## src/rtl/mem_instr_loader.sv

```systemverilog
// Framed byte-stream loader: parses A5|BASE|N|payload|CSUM, writes payload to
// instruction memory and holds the core in reset until a frame is accepted.
`ifndef XLEN_32b
`define XLEN_32b 1
`endif
`ifndef XLEN_64b
`define XLEN_64b 2
`endif

module mem_instr_loader #(
    parameter int unsigned XLEN           = `XLEN_64b,
    parameter int unsigned MEM_BYTES_LOG2 = 20,
    localparam int unsigned ADR_W         = 1 << (XLEN + 4)
) (
    input  logic             i_clk,
    input  logic             i_rst,
    input  logic [7:0]       i_byte,
    input  logic             i_byte_valid,
    output logic             o_byte_ready,
    output logic             o_we,
    output logic [ADR_W-1:0] o_wr_adr,
    output logic [7:0]       o_wr_byte,
    output logic             o_core_rst,
    output logic             o_busy,
    output logic             o_done,
    output logic             o_err
);

    localparam logic [7:0]  MAGIC    = 8'hA5;
    localparam int unsigned CNT_W    = 18;
    localparam logic [33:0] MEM_SIZE = 34'(64'(1) << MEM_BYTES_LOG2);

    typedef enum logic [2:0] {
        S_IDLE,
        S_ADDR,
        S_LEN,
        S_DATA,
        S_CSUM,
        S_DONE,
        S_ERR
    } state_t;

    state_t               r_state;
    logic [31:0]          r_base;
    logic [15:0]          r_n;
    logic [CNT_W-1:0]     r_cnt;
    logic [7:0]           r_xor;
    logic                 r_byte_ready;
    logic                 r_we;
    logic [ADR_W-1:0]     r_wr_adr;
    logic [7:0]           r_wr_byte;
    logic                 r_core_rst;
    logic                 r_busy;
    logic                 r_done;
    logic                 r_err;

    logic                 w_xfer;
    logic [15:0]          w_n_full;
    logic [33:0]          w_end;
    logic                 w_hdr_bad;
    logic                 w_data_last;

    assign w_xfer      = i_byte_valid && r_byte_ready;
    // N as it stands once the second length byte lands this cycle
    assign w_n_full    = {i_byte, r_n[15:8]};
    assign w_end       = 34'(r_base) + {16'd0, w_n_full, 2'b00};
    assign w_hdr_bad   = (r_base[1:0] != 2'b00)
                      || ((r_base >> MEM_BYTES_LOG2) != 32'd0)
                      || (w_end > MEM_SIZE);
    assign w_data_last = (r_cnt + 18'd1) == {r_n, 2'b00};

    always_ff @(posedge i_clk) begin
        if (i_rst) begin
            r_state      <= S_IDLE;
            r_base       <= '0;
            r_n          <= '0;
            r_cnt        <= '0;
            r_xor        <= '0;
            r_byte_ready <= 1'b1;
            r_we         <= 1'b0;
            r_wr_adr     <= '0;
            r_wr_byte    <= '0;
            r_core_rst   <= 1'b1;
            r_busy       <= 1'b0;
            r_done       <= 1'b0;
            r_err        <= 1'b0;
        end else begin
            r_we   <= 1'b0;
            r_done <= 1'b0;
            case (r_state)
                S_IDLE: begin
                    if (w_xfer && i_byte == MAGIC) begin
                        r_state    <= S_ADDR;
                        r_busy     <= 1'b1;
                        r_core_rst <= 1'b1;
                        r_base     <= '0;
                        r_n        <= '0;
                        r_xor      <= '0;
                        r_cnt      <= '0;
                    end
                end
                S_ADDR: begin
                    if (w_xfer) begin
                        r_base <= {i_byte, r_base[31:8]};
                        if (r_cnt == 18'd3) begin
                            r_cnt   <= '0;
                            r_state <= S_LEN;
                        end else begin
                            r_cnt <= r_cnt + 18'd1;
                        end
                    end
                end
                S_LEN: begin
                    if (w_xfer) begin
                        r_n <= w_n_full;
                        if (r_cnt == 18'd1) begin
                            r_cnt <= '0;
                            if (w_hdr_bad) begin
                                r_state      <= S_ERR;
                                r_byte_ready <= 1'b0;
                                r_busy       <= 1'b0;
                                r_err        <= 1'b1;
                            end else if (w_n_full == 16'd0) begin
                                r_state <= S_CSUM;
                            end else begin
                                r_state <= S_DATA;
                            end
                        end else begin
                            r_cnt <= r_cnt + 18'd1;
                        end
                    end
                end
                S_DATA: begin
                    if (w_xfer) begin
                        r_we      <= 1'b1;
                        r_wr_adr  <= ADR_W'(r_base) + ADR_W'(r_cnt);
                        r_wr_byte <= i_byte;
                        r_xor     <= r_xor ^ i_byte;
                        if (w_data_last) begin
                            r_cnt   <= '0;
                            r_state <= S_CSUM;
                        end else begin
                            r_cnt <= r_cnt + 18'd1;
                        end
                    end
                end
                S_CSUM: begin
                    if (w_xfer) begin
                        r_byte_ready <= 1'b0;
                        r_busy       <= 1'b0;
                        if (i_byte == r_xor) begin
                            r_state <= S_DONE;
                            r_done  <= 1'b1;
                        end else begin
                            r_state <= S_ERR;
                            r_err   <= 1'b1;
                        end
                    end
                end
                S_DONE: begin
                    r_state      <= S_IDLE;
                    r_byte_ready <= 1'b1;
                    r_core_rst   <= 1'b0;
                end
                S_ERR: begin
                    r_state <= S_ERR;
                end
                default: begin
                    r_state      <= S_IDLE;
                    r_byte_ready <= 1'b1;
                    r_busy       <= 1'b0;
                end
            endcase
        end
    end

    assign o_byte_ready = r_byte_ready;
    assign o_we         = r_we;
    assign o_wr_adr     = r_wr_adr;
    assign o_wr_byte    = r_wr_byte;
    assign o_core_rst   = r_core_rst;
    assign o_busy       = r_busy;
    assign o_done       = r_done;
    assign o_err        = r_err;

endmodule

```

## config.mk

```make
export PLATFORM = ihp-sg13g2
export DESIGN_NAME = mem_instr_loader
export DESIGN_NICKNAME = d
export VERILOG_FILES = /design/src/rtl/mem_instr_loader.sv
export SDC_FILE = /design/constraint.sdc
export NUM_CORES = 1
export LEC_CHECK = 0
export BUFFER_PORTS_ARGS = -buffer_cell sg13g2_buf_1
export CAP_MARGIN = 5
export CORE_MARGIN = 24
export CORE_UTILIZATION = 30
export DETAILED_ROUTE_END_ITERATION = 8
export MAX_ROUTING_LAYER = Metal4
export PLACE_DENSITY = 0.57
export SYNTH_ARGS = -nofsm -noshare
export SYNTH_HDL_FRONTEND = slang
export SYNTH_SLANG_ARGS = --single-unit
```

## constraint.sdc

```tcl
create_clock -name i_clk -period 2.5 [get_ports i_clk]
set_input_delay 0.5 -clock i_clk [delete_from_list [all_inputs] [get_ports i_clk]]
set_output_delay 0.5 -clock i_clk [all_outputs]
set_load 0.005 [all_outputs]
```

==> metrics.cfg, run 1 <==
[power]
power_frac_comb_pct=15.8
pwr-share-seq_pct=43.0
p_switching_mw=1.494
p_leak_nw=2293
cellPowerDensity_nw_per_um2=323.1
p_clk_share_pct=41.3
power_switching_share_pct=22.87
p_total_mw=6.531
internal_power_mw=5.035
ir_worst_vdd_mv=12.41

[clock_tree]
clockBufferDepth=3
cts_tree=done
cts_sinks=124
cts-htree-levels=5
clock-root-buffer=buf_8
path_clk_slew_ns=0.02
cts_buffers=49
worstSkewPairLatency_ns=0.37

[worst_setup_path]
r2r_slack_ns=0.22
start_kind=register
critPathMaxFanout=5
crit_path_end_kind=register
crit_required_ns=2.75
r2r-start=r_base[0]
crit_end=o_byte_ready
critPathSlowestCell=nor3_1
reg2reg_depth=11
arrival_ns=2.53
crit_chain=nor3_1 > o21ai_1 > nor4_1 > nand4_1 > or4_1 > nor4_1 > nand4_1 > buf_2 > and2_1 > a221oi_1 > mux2_1
max_stage_delay_ns=0.30
worstSetupPathType=reg -> reg
cp-startpoint=r_base[0]
reg2reg_to=o_byte_ready

[routing]
drt_iter0_drc=493
dr_wl_metal3_microns=19160
postRouteAntennaNets=0
route.metal4.wl_microns=2074
routedWlPerCell_microns=26.94
vias_per_cell=6.009
num_vias=9422
route.detailed.drc=0
routed_wl_microns=42250
drtPass1Iterations=5
wl_metal2_microns=21010

[placed_design]
port_buffers=57
placed_cells=1512
preCtsSetupSlack_ns=-0.01683
gp_congestion=0.6251
placed_cell_area_sq_um=18650
dpl.hpwl_microns=34180

[flow_run]
drv_cap=0

[logic_synthesis]
synthCells=1275
netlist_area_sq_um=17040
seq_area_frac_synth_pct=35.64
yosys_register_bits=124
synth_largest_area_cell=dfrbpq_1
synth.area.top_cells=dfrbpq_1 36%, a21oi_1 7.2%, nand2_1 7.1%, o21ai_1 5.7%, buf_1 5.6%
yosysMostFrequentCell=nand2_1
synth_top_area_share_pct=35.64
synth_warnings=1
synth_flop_cell=dfrbpq_1
ys_types=38
yosys-top-cells-count=166 x nand2_1, 136 x a21oi_1, 132 x buf_1, 124 x dfrbpq_1, 108 x o21ai_1
avgSynthCellArea_sq_um=13.37

[final_layout]
final_area_sq_um=20220
fillCellCount=3719
instances_no_fill=1568
n_antenna_cell=0
drive_gt1_share_pct=5.612
area_delta_synth_final_pct=18.61
final_core_util_pct=36.23
nets=1577

[global_route]
overflow=0
grt_max_degree=17
grt_pass1_wl_microns=64020
grt_pass1_vias=9406
antenna_found_initial=0
grt.total_usage_pct=9.232

[sta]
hold_violations=0
final.min_clock_period_ns=2.283
period_share_pct=91.31
setup_slack_ns=0.2171
finClkSkew_ns=0.01292
setup_viol=0
max_freq_ghz=0.4380
drv_fanout=1
slew_headroom_pct=82.86
drv_slew=0
worst_pin_slew_ns=0.4297
rsz0062_at_grt=false

[floorplanning]
io_pins=89
fp.coreArea_sq_um=55800
die_x_microns=286.4
die_area_sq_um=82000
die_h_microns=286.4
taps=0
rows=62
initial_utilization_pct=30.55

[run_status]
status=finished, violations left
violations=max-fanout violations

[worst_hold_path]
hold_class=reg -> reg

-- how the worst min path moves through the flow --
stage	startpoint	end	slack, ns	cells after the start
finish	o_wr_adr[8]	o_wr_adr[8]	0.29	2
global route	o_wr_adr[2]	o_wr_adr[2]	0.31	2
CTS	o_wr_adr[3]	o_wr_adr[3]	0.29	2
detailed placement	o_wr_adr[2]	o_wr_adr[2]	0.29	2
global placement	o_wr_adr[3]	o_wr_adr[3]	0.28	2
floorplan	o_wr_adr[17]	o_wr_adr[17]	0.28	2
-- layout make-up --
class | instances | area, sq um | share of cell area [%]
Clock inverter | 4 | 21.77 | 0.1077
Timing Repair Buffer | 251 | 2039 | 10.09
Multi-Input combinational cell | 942 | 9214 | 45.58
Inverter | 43 | 237.7 | 1.176
Tie cell | 155 | 1125 | 5.565
Clock buffer | 49 | 1504 | 7.440
Sequential cell | 124 | 6075 | 30.05
-- power groups by stage --
| stage | Sequential (mW) | Clock (mW) | Combinational (mW) |
|---|---|---|---|
| after detailed placement | 2.83 | 0 | 0.998 |
| after CTS | 2.81 | 2.72 | 1.00 |
| after floorplan | 2.81 | 0 | 0.739 |
| after global placement | 2.83 | 0 | 0.996 |
| after global routing | 2.81 | 2.82 | 1.13 |
| final | 2.81 | 2.69 | 1.03 |
-- placed cells by master (no fill, tap or decap), types with 2 or more instances in the layout --
cell and instances:
tiehi 124, tielo 31, nand3_1 79, nor4_2 3, nor4_1 40, buf_1 223, nor3_1 29, inv_2 2
a21o_1 29, or2_1 14, a21oi_1 136, or3_1 9, and3_1 8, buf_16 16, xor2_1 28, buf_8 43
nor2b_1 20, nand4_1 21, and2_1 36, xnor2_1 52, nand3b_1 4, a22oi_1 17, a221oi_1 16, inv_1 45
nand2_1 166, or4_1 7, o21ai_1 108, buf_2 14, mux2_1 10, nand2b_1 9, dfrbpq_1 124, and4_1 14
nor2_1 81, buf_4 4
-- repair_timing --
action,4_1_cts,5_1_grt
gates resized for setup,0,4
setup endpoints to repair,0,20
setup buffers,0,3
hold buffers,0,0
hold endpoints to repair,0,0
-- stage by stage --
| stage | hold slack [ns] | setup TNS [ns] |
|---|---|---|
| 2_1_floorplan | 0.2798 | 0 |
| 3_3_place_gp | 0.2805 | 0 |
| 6_report | 0.2869 | 0 |
| 5_1_grt | 0.3065 | 0 |
| 4_1_cts | 0.2913 | 0 |
| 3_5_place_dp | 0.2856 | -0.02076 |
-- cell families (layout without fill, tap and decap cells) --
group	count (synthesis)	after routing	share of synthesized area (%)
DFF	124	124	35.64
buffers and inverters	207	347	10.27
other	2	155	0.08516
xor gates and xnor gates	80	80	6.813
AOI/OAI and AO/OA	307	307	17.68
and+or+nand+nor	545	545	28.44
muxes	10	10	1.065
-- sequential cells by signal, summed over array words and instances, names as in the netlist --
| name | flops |
|---|---|
| r_state | 3 |
| r_xor | 8 |
| o_core_rst | 1 |
| o_done | 1 |
| r_cnt | 18 |
| o_wr_byte | 8 |
| o_we | 1 |
| o_err | 1 |
| o_byte_ready | 1 |
| r_n | 16 |
| o_busy | 1 |
| o_wr_adr | 33 |
| r_base | 32 |
-- layer usage --
| metal | global-route usage [%] | up-vias | part of all wire [%] |
|---|---|---|---|
| Metal1 | - | 4869 | - |
| Metal4 | 0.2459 | 0 | 4.9 |
| Metal3 | 11.15 | 272 | 45 |
| Metal2 | 15.81 | 4281 | 50 |
| Metal5 | - | - | 0 |
-- worst max-delay path: cells and delay by family (launching register included) --
family          cells  cell delay [ns]
compound gates      2             0.34
mux                 1             0.20
simple gates        7             1.27
buf+inv             1             0.13
flops               1             0.24
No activity file was read; power rests on OpenSTA's default activity.
==> run 2, diff against run 1 <==
- CORE_MARGIN: 24 -> unset
==> metrics.cfg, run 2 (synthesis results as in run 1) <==
[final_layout]
drive_gt1_share_pct=5.141
largest_reg_flops=33
mostFrequentLayoutCell=buf_1
area_delta_synth_final_pct=17.50
final_core_util_pct=35.89
n_antenna_cell=0
fillCellCount=3715
nets=1565
layout_common_cells=218 x buf_1, 166 x nand2_1, 136 x a21oi_1, 124 x dfrbpq_1, 124 x tiehi
seq_area_sq_um=6075
multiInputGateArea_sq_um=9212

[floorplanning]
io_pins=89
fp.coreArea_sq_um=55800
rows=62
die_h_microns=273.4
taps=0
initial_utilization_pct=30.55
die_area_sq_um=74730
die_x_microns=273.4

[clock_tree]
cts-htree-levels=5
clockBufferDepth=3
cts_sinks=124
cts_buffers=49
worstSkewPairLatency_ns=0.38
path_clk_slew_ns=0.03
clock-root-buffer=buf_8
cts_tree=done

[worst_setup_path]
arrival_ns=2.51
critPathMaxFanout=8
reg2reg_depth=14
crit_path_end_kind=register
start_kind=register
worstSetupPathType=reg -> reg
crit_required_ns=2.75

[routing]
vias_per_cell=6.033
num_vias=9388
routedWlPerCell_microns=26.56
route.detailed.drc=0
drt_iter0_drc=490
routed_wl_microns=41320
drtPass1Iterations=4
postRouteAntennaNets=0

[sta]
setup_tns_ns=0
drv_fanout=1
max_freq_ghz=0.4414
drv_slew=0
slew_headroom_pct=85.47
hold_violations=0
worst_pin_slew_ns=0.3642
final.min_clock_period_ns=2.265
period_share_pct=90.61
finClkSkew_ns=0.01379
setup_viol=0
rsz0062_at_grt=false

[placed_design]
dpl.hpwl_microns=33270
port_buffers=57
gp_congestion=0.6392

[global_route]
grt.total_usage_pct=10.02
grt_max_degree=17
grt_pass1_wl_microns=63710
overflow=0
grt_pass1_vias=9502
antenna_found_initial=0

[power]
p_leak_nw=2301
ir_worst_vdd_mv=4.288
cellPowerDensity_nw_per_um2=324.4

[worst_hold_path]
holdPathStages=2
hold_class=reg -> reg

[flow_run]
drv_cap=0

[run_status]
status=finished, violations left
violations=max-fanout violations

run 2: final cells by class:
type	count	share of cell area [%]
clock inverters	4	0.1087
repair buffers	239	9.250
inverters	43	1.187
multi-input cells	942	46.00
tie cells	155	5.617
clock buffers	49	7.510
flip-flops and latches	124	30.33
run 2: report_power, final:
| group | switching (mW) | internal [mW] |
|---|---|---|
| clock network | 0.804 | 1.90 |
| registers | 0.0340 | 2.77 |
| logic | 0.657 | 0.325 |
| total | 1.49 | 5.00 |
run 2: what timing repair did:
action | 4_1_cts | 5_1_grt
hold buffers | 0 | 0
resized for setup | 0 | 1
endpoints found under the setup margin | 0 | 23
setup buffers | 0 | 2
run 2: layer usage:
| layer | track usage [%] | routed length, microns | vias up |
|---|---|---|---|
| Metal1 | - | - | 4859 |
| Metal2 | 17.02 | 20970 | 4309 |
| Metal3 | 12.16 | 18900 | 220 |
| Metal4 | 0.3504 | 1446 | 0 |
| Metal5 | - | 0 | - |
run 2: final timing paths:
path,startpoint,endpoint,slack [ns]
setup / recovery,r_cnt[4],o_wr_adr[32],0.23
hold / removal,o_wr_adr[9],o_wr_adr[9],0.29
setup reg to reg,r_cnt[4],o_wr_adr[32],0.23
hold reg to reg,o_wr_adr[9],o_wr_adr[9],0.29
run 2: through the flow:
stage | hold slack [ns] | area (sq um) | power (mW) | worst slack [ns] | instances
2_1_floorplan | 0.2798 | 18150 | 3.552 | 0.2579 | 1428
3_3_place_gp | 0.2815 | 18470 | 3.790 | 0.02204 | 1501
3_5_place_dp | 0.2852 | 18470 | 3.786 | 0.01157 | 1501
4_1_cts | 0.2937 | 19990 | 6.503 | 0.1487 | 1554
5_1_grt | 0.3134 | 20030 | 6.747 | 0.01437 | 1556
6_report | 0.2891 | 20030 | 6.496 | 0.2347 | 1556
run 2: worst max-delay path, stage by stage, from the launching register on:
cell and delay (ns):
dfrbpq_1 0.18, buf_1 0.19, nor2_1 0.08, a21oi_1 0.20, nand2_1 0.11, a221oi_1 0.24, o21ai_1 0.10, buf_4 0.10
and2_1 0.10, a21oi_1 0.12, a221oi_1 0.11, buf_4 0.13, nor4_2 0.19, nand4_1 0.18, a21oi_1 0.10
==> run 3, diff against run 2 <==
--- a/config.mk
+++ b/config.mk
@@ -8,4 +8,5 @@
 export BUFFER_PORTS_ARGS = -buffer_cell sg13g2_buf_1
 export CAP_MARGIN = 5
+export CORE_MARGIN = 20
 export CORE_UTILIZATION = 30
 export DETAILED_ROUTE_END_ITERATION = 8
==> constraint.sdc (replaced) <==
create_clock -name i_clk -period 2.5 [get_ports i_clk]
set_input_delay 0.5 -clock i_clk [delete_from_list [all_inputs] [get_ports i_clk]]
set_output_delay 0.5 -clock i_clk [all_outputs]
set_load 0.02 [all_outputs]
==> metrics.cfg, run 3 (synthesis results as in run 1) <==
[run_status]
status=finished, violations left
violations=max-fanout violations

[power]
cellPowerDensity_nw_per_um2=325.5
ir_worst_vdd_mv=9.010
p_total_mw=6.535
p_leak_nw=2297

[floorplanning]
die_h_microns=278.4
fp.coreArea_sq_um=55800
io_pins=89
taps=0
rows=62
die_x_microns=278.4
initial_utilization_pct=30.55
die_area_sq_um=77480

[sta]
max_freq_ghz=0.4316
final.min_clock_period_ns=2.317
period_share_pct=92.69
worst_pin_slew_ns=0.4508
setup_viol=0
finClkSkew_ns=0.01747
drv_fanout=1
setup_tns_ns=0
hold_violations=0
slew_headroom_pct=82.02
rsz0062_at_grt=false
setup_slack_ns=0.1828
drv_slew=0

[final_layout]
layout_common_cells=222 x buf_1, 166 x nand2_1, 135 x a21oi_1, 124 x dfrbpq_1, 124 x tiehi
largest_reg_flops=33
drive_gt1_share_pct=5.128
area_delta_synth_final_pct=17.80
mostFrequentLayoutCell=buf_1
nets=1569
n_antenna_cell=0
final_core_util_pct=35.98

[global_route]
grt_pass1_vias=9567
grt.total_usage_pct=9.788
grt_max_degree=17
grt_pass1_wl_microns=64330
antenna_found_initial=0
overflow=0

[worst_setup_path]
crit_path_end_kind=register
arrival_ns=2.57
cp-startpoint=r_cnt[5]
r2r-start=r_cnt[5]
r2r_slack_ns=0.18
reg2reg_to=r_cnt[7]
crit_end=r_cnt[7]
crit_required_ns=2.75
critPathMaxFanout=7
worstSetupPathType=reg -> reg
start_kind=register
reg2reg_depth=14

[clock_tree]
cts-htree-levels=5
cts.hold.buffers_added=0
worstSkewPairLatency_ns=0.38
cts_sinks=124
clock-root-buffer=buf_8
path_clk_slew_ns=0.03
cts_buffers=49
cts_tree=done
clockBufferDepth=3

[routing]
drtPass1Iterations=5
num_vias=9447
routed_wl_microns=41820
routedWlPerCell_microns=26.81
route.detailed.drc=0
route.metal4.wl_microns=1577
wl_metal2_microns=20920
routed.top_layer=Metal4
dr_wl_metal3_microns=19330
postRouteAntennaNets=0
drt_iter0_drc=519
vias_per_cell=6.056

[placed_design]
dpl.hpwl_microns=33400
preCtsSetupSlack_ns=-0.08990
port_buffers=57
gp_congestion=0.6466

[worst_hold_path]
hold_class=reg -> reg

[flow_run]
drv_cap=0

-- run 3: cell count changes in the layout (fill, tap and decap cells not counted), sizes merged --
| cell | before | now |
|---|---|---|
| buf | 288 | 292 |
-- run 3: where the power goes --
| group | internal, mW | total (mW) | switching, mW |
|---|---|---|---|
| logic | 0.314 | 1.00 | 0.689 |
| registers | 2.77 | 2.81 | 0.0367 |
| clock network | 1.90 | 2.72 | 0.818 |
| total | 4.99 | 6.53 | 1.54 |
-- run 3: through the flow --
step / cells / instance area, sq um / hold slack [ns]
floorplan: 1428 / 18150 / 0.2812
global placement: 1504 / 18500 / 0.2827
detailed placement: 1504 / 18500 / 0.2858
CTS: 1557 / 20030 / 0.2927
global route: 1560 / 20080 / 0.3054
finish: 1560 / 20080 / 0.2879
-- run 3: metal layers --
layer | global-route usage [%] | up-vias
Metal3 | 11.90 | 238
Metal2 | 16.45 | 4345
Metal5 | - | -
Metal1 | - | 4864
Metal4 | 0.4510 | 0
-- run 3: repair_timing --
item,in CTS,in global routing
setup buffers,0,3
setup endpoints to repair,0,16
gates resized for setup,0,1
-- run 3: how the worst min path moves through the flow --
stage | from | endpoint | slack, ns | cells past startpoint
2_1_floorplan | r_n[3] | r_n[3] | 0.28 | 2
3_3_place_gp | o_wr_adr[4] | o_wr_adr[4] | 0.28 | 2
3_5_place_dp | o_wr_adr[8] | o_wr_adr[8] | 0.29 | 2
4_1_cts | o_wr_adr[8] | o_wr_adr[8] | 0.29 | 2
5_1_grt | o_wr_adr[8] | o_wr_adr[8] | 0.31 | 2
6_report | o_wr_adr[4] | o_wr_adr[4] | 0.29 | 2
-- run 3: layout make-up --
cell class | instances | area, sq um
timing repair buffer | 243 | 1905
inverter | 43 | 237.7
multi-input combinational | 942 | 9210
tie | 155 | 1125
clock inverter | 4 | 21.77
sequential | 124 | 6075
clock buffer | 49 | 1504
fill | 3726 | 35720
-- run 3: worst max-delay path: stages, from the launching register on --
cell	delay (ns)
dfrbpq_1	0.27
buf_1	0.20
nand4_1	0.12
buf_1	0.19
nor4_2	0.25
xnor2_1	0.16
nand3b_1	0.12
nor2_1	0.10
a21oi_2	0.04
or4_1	0.20
nand4_1	0.07
buf_4	0.12
buf_1	0.16
o21ai_1	0.09
a21o_1	0.12
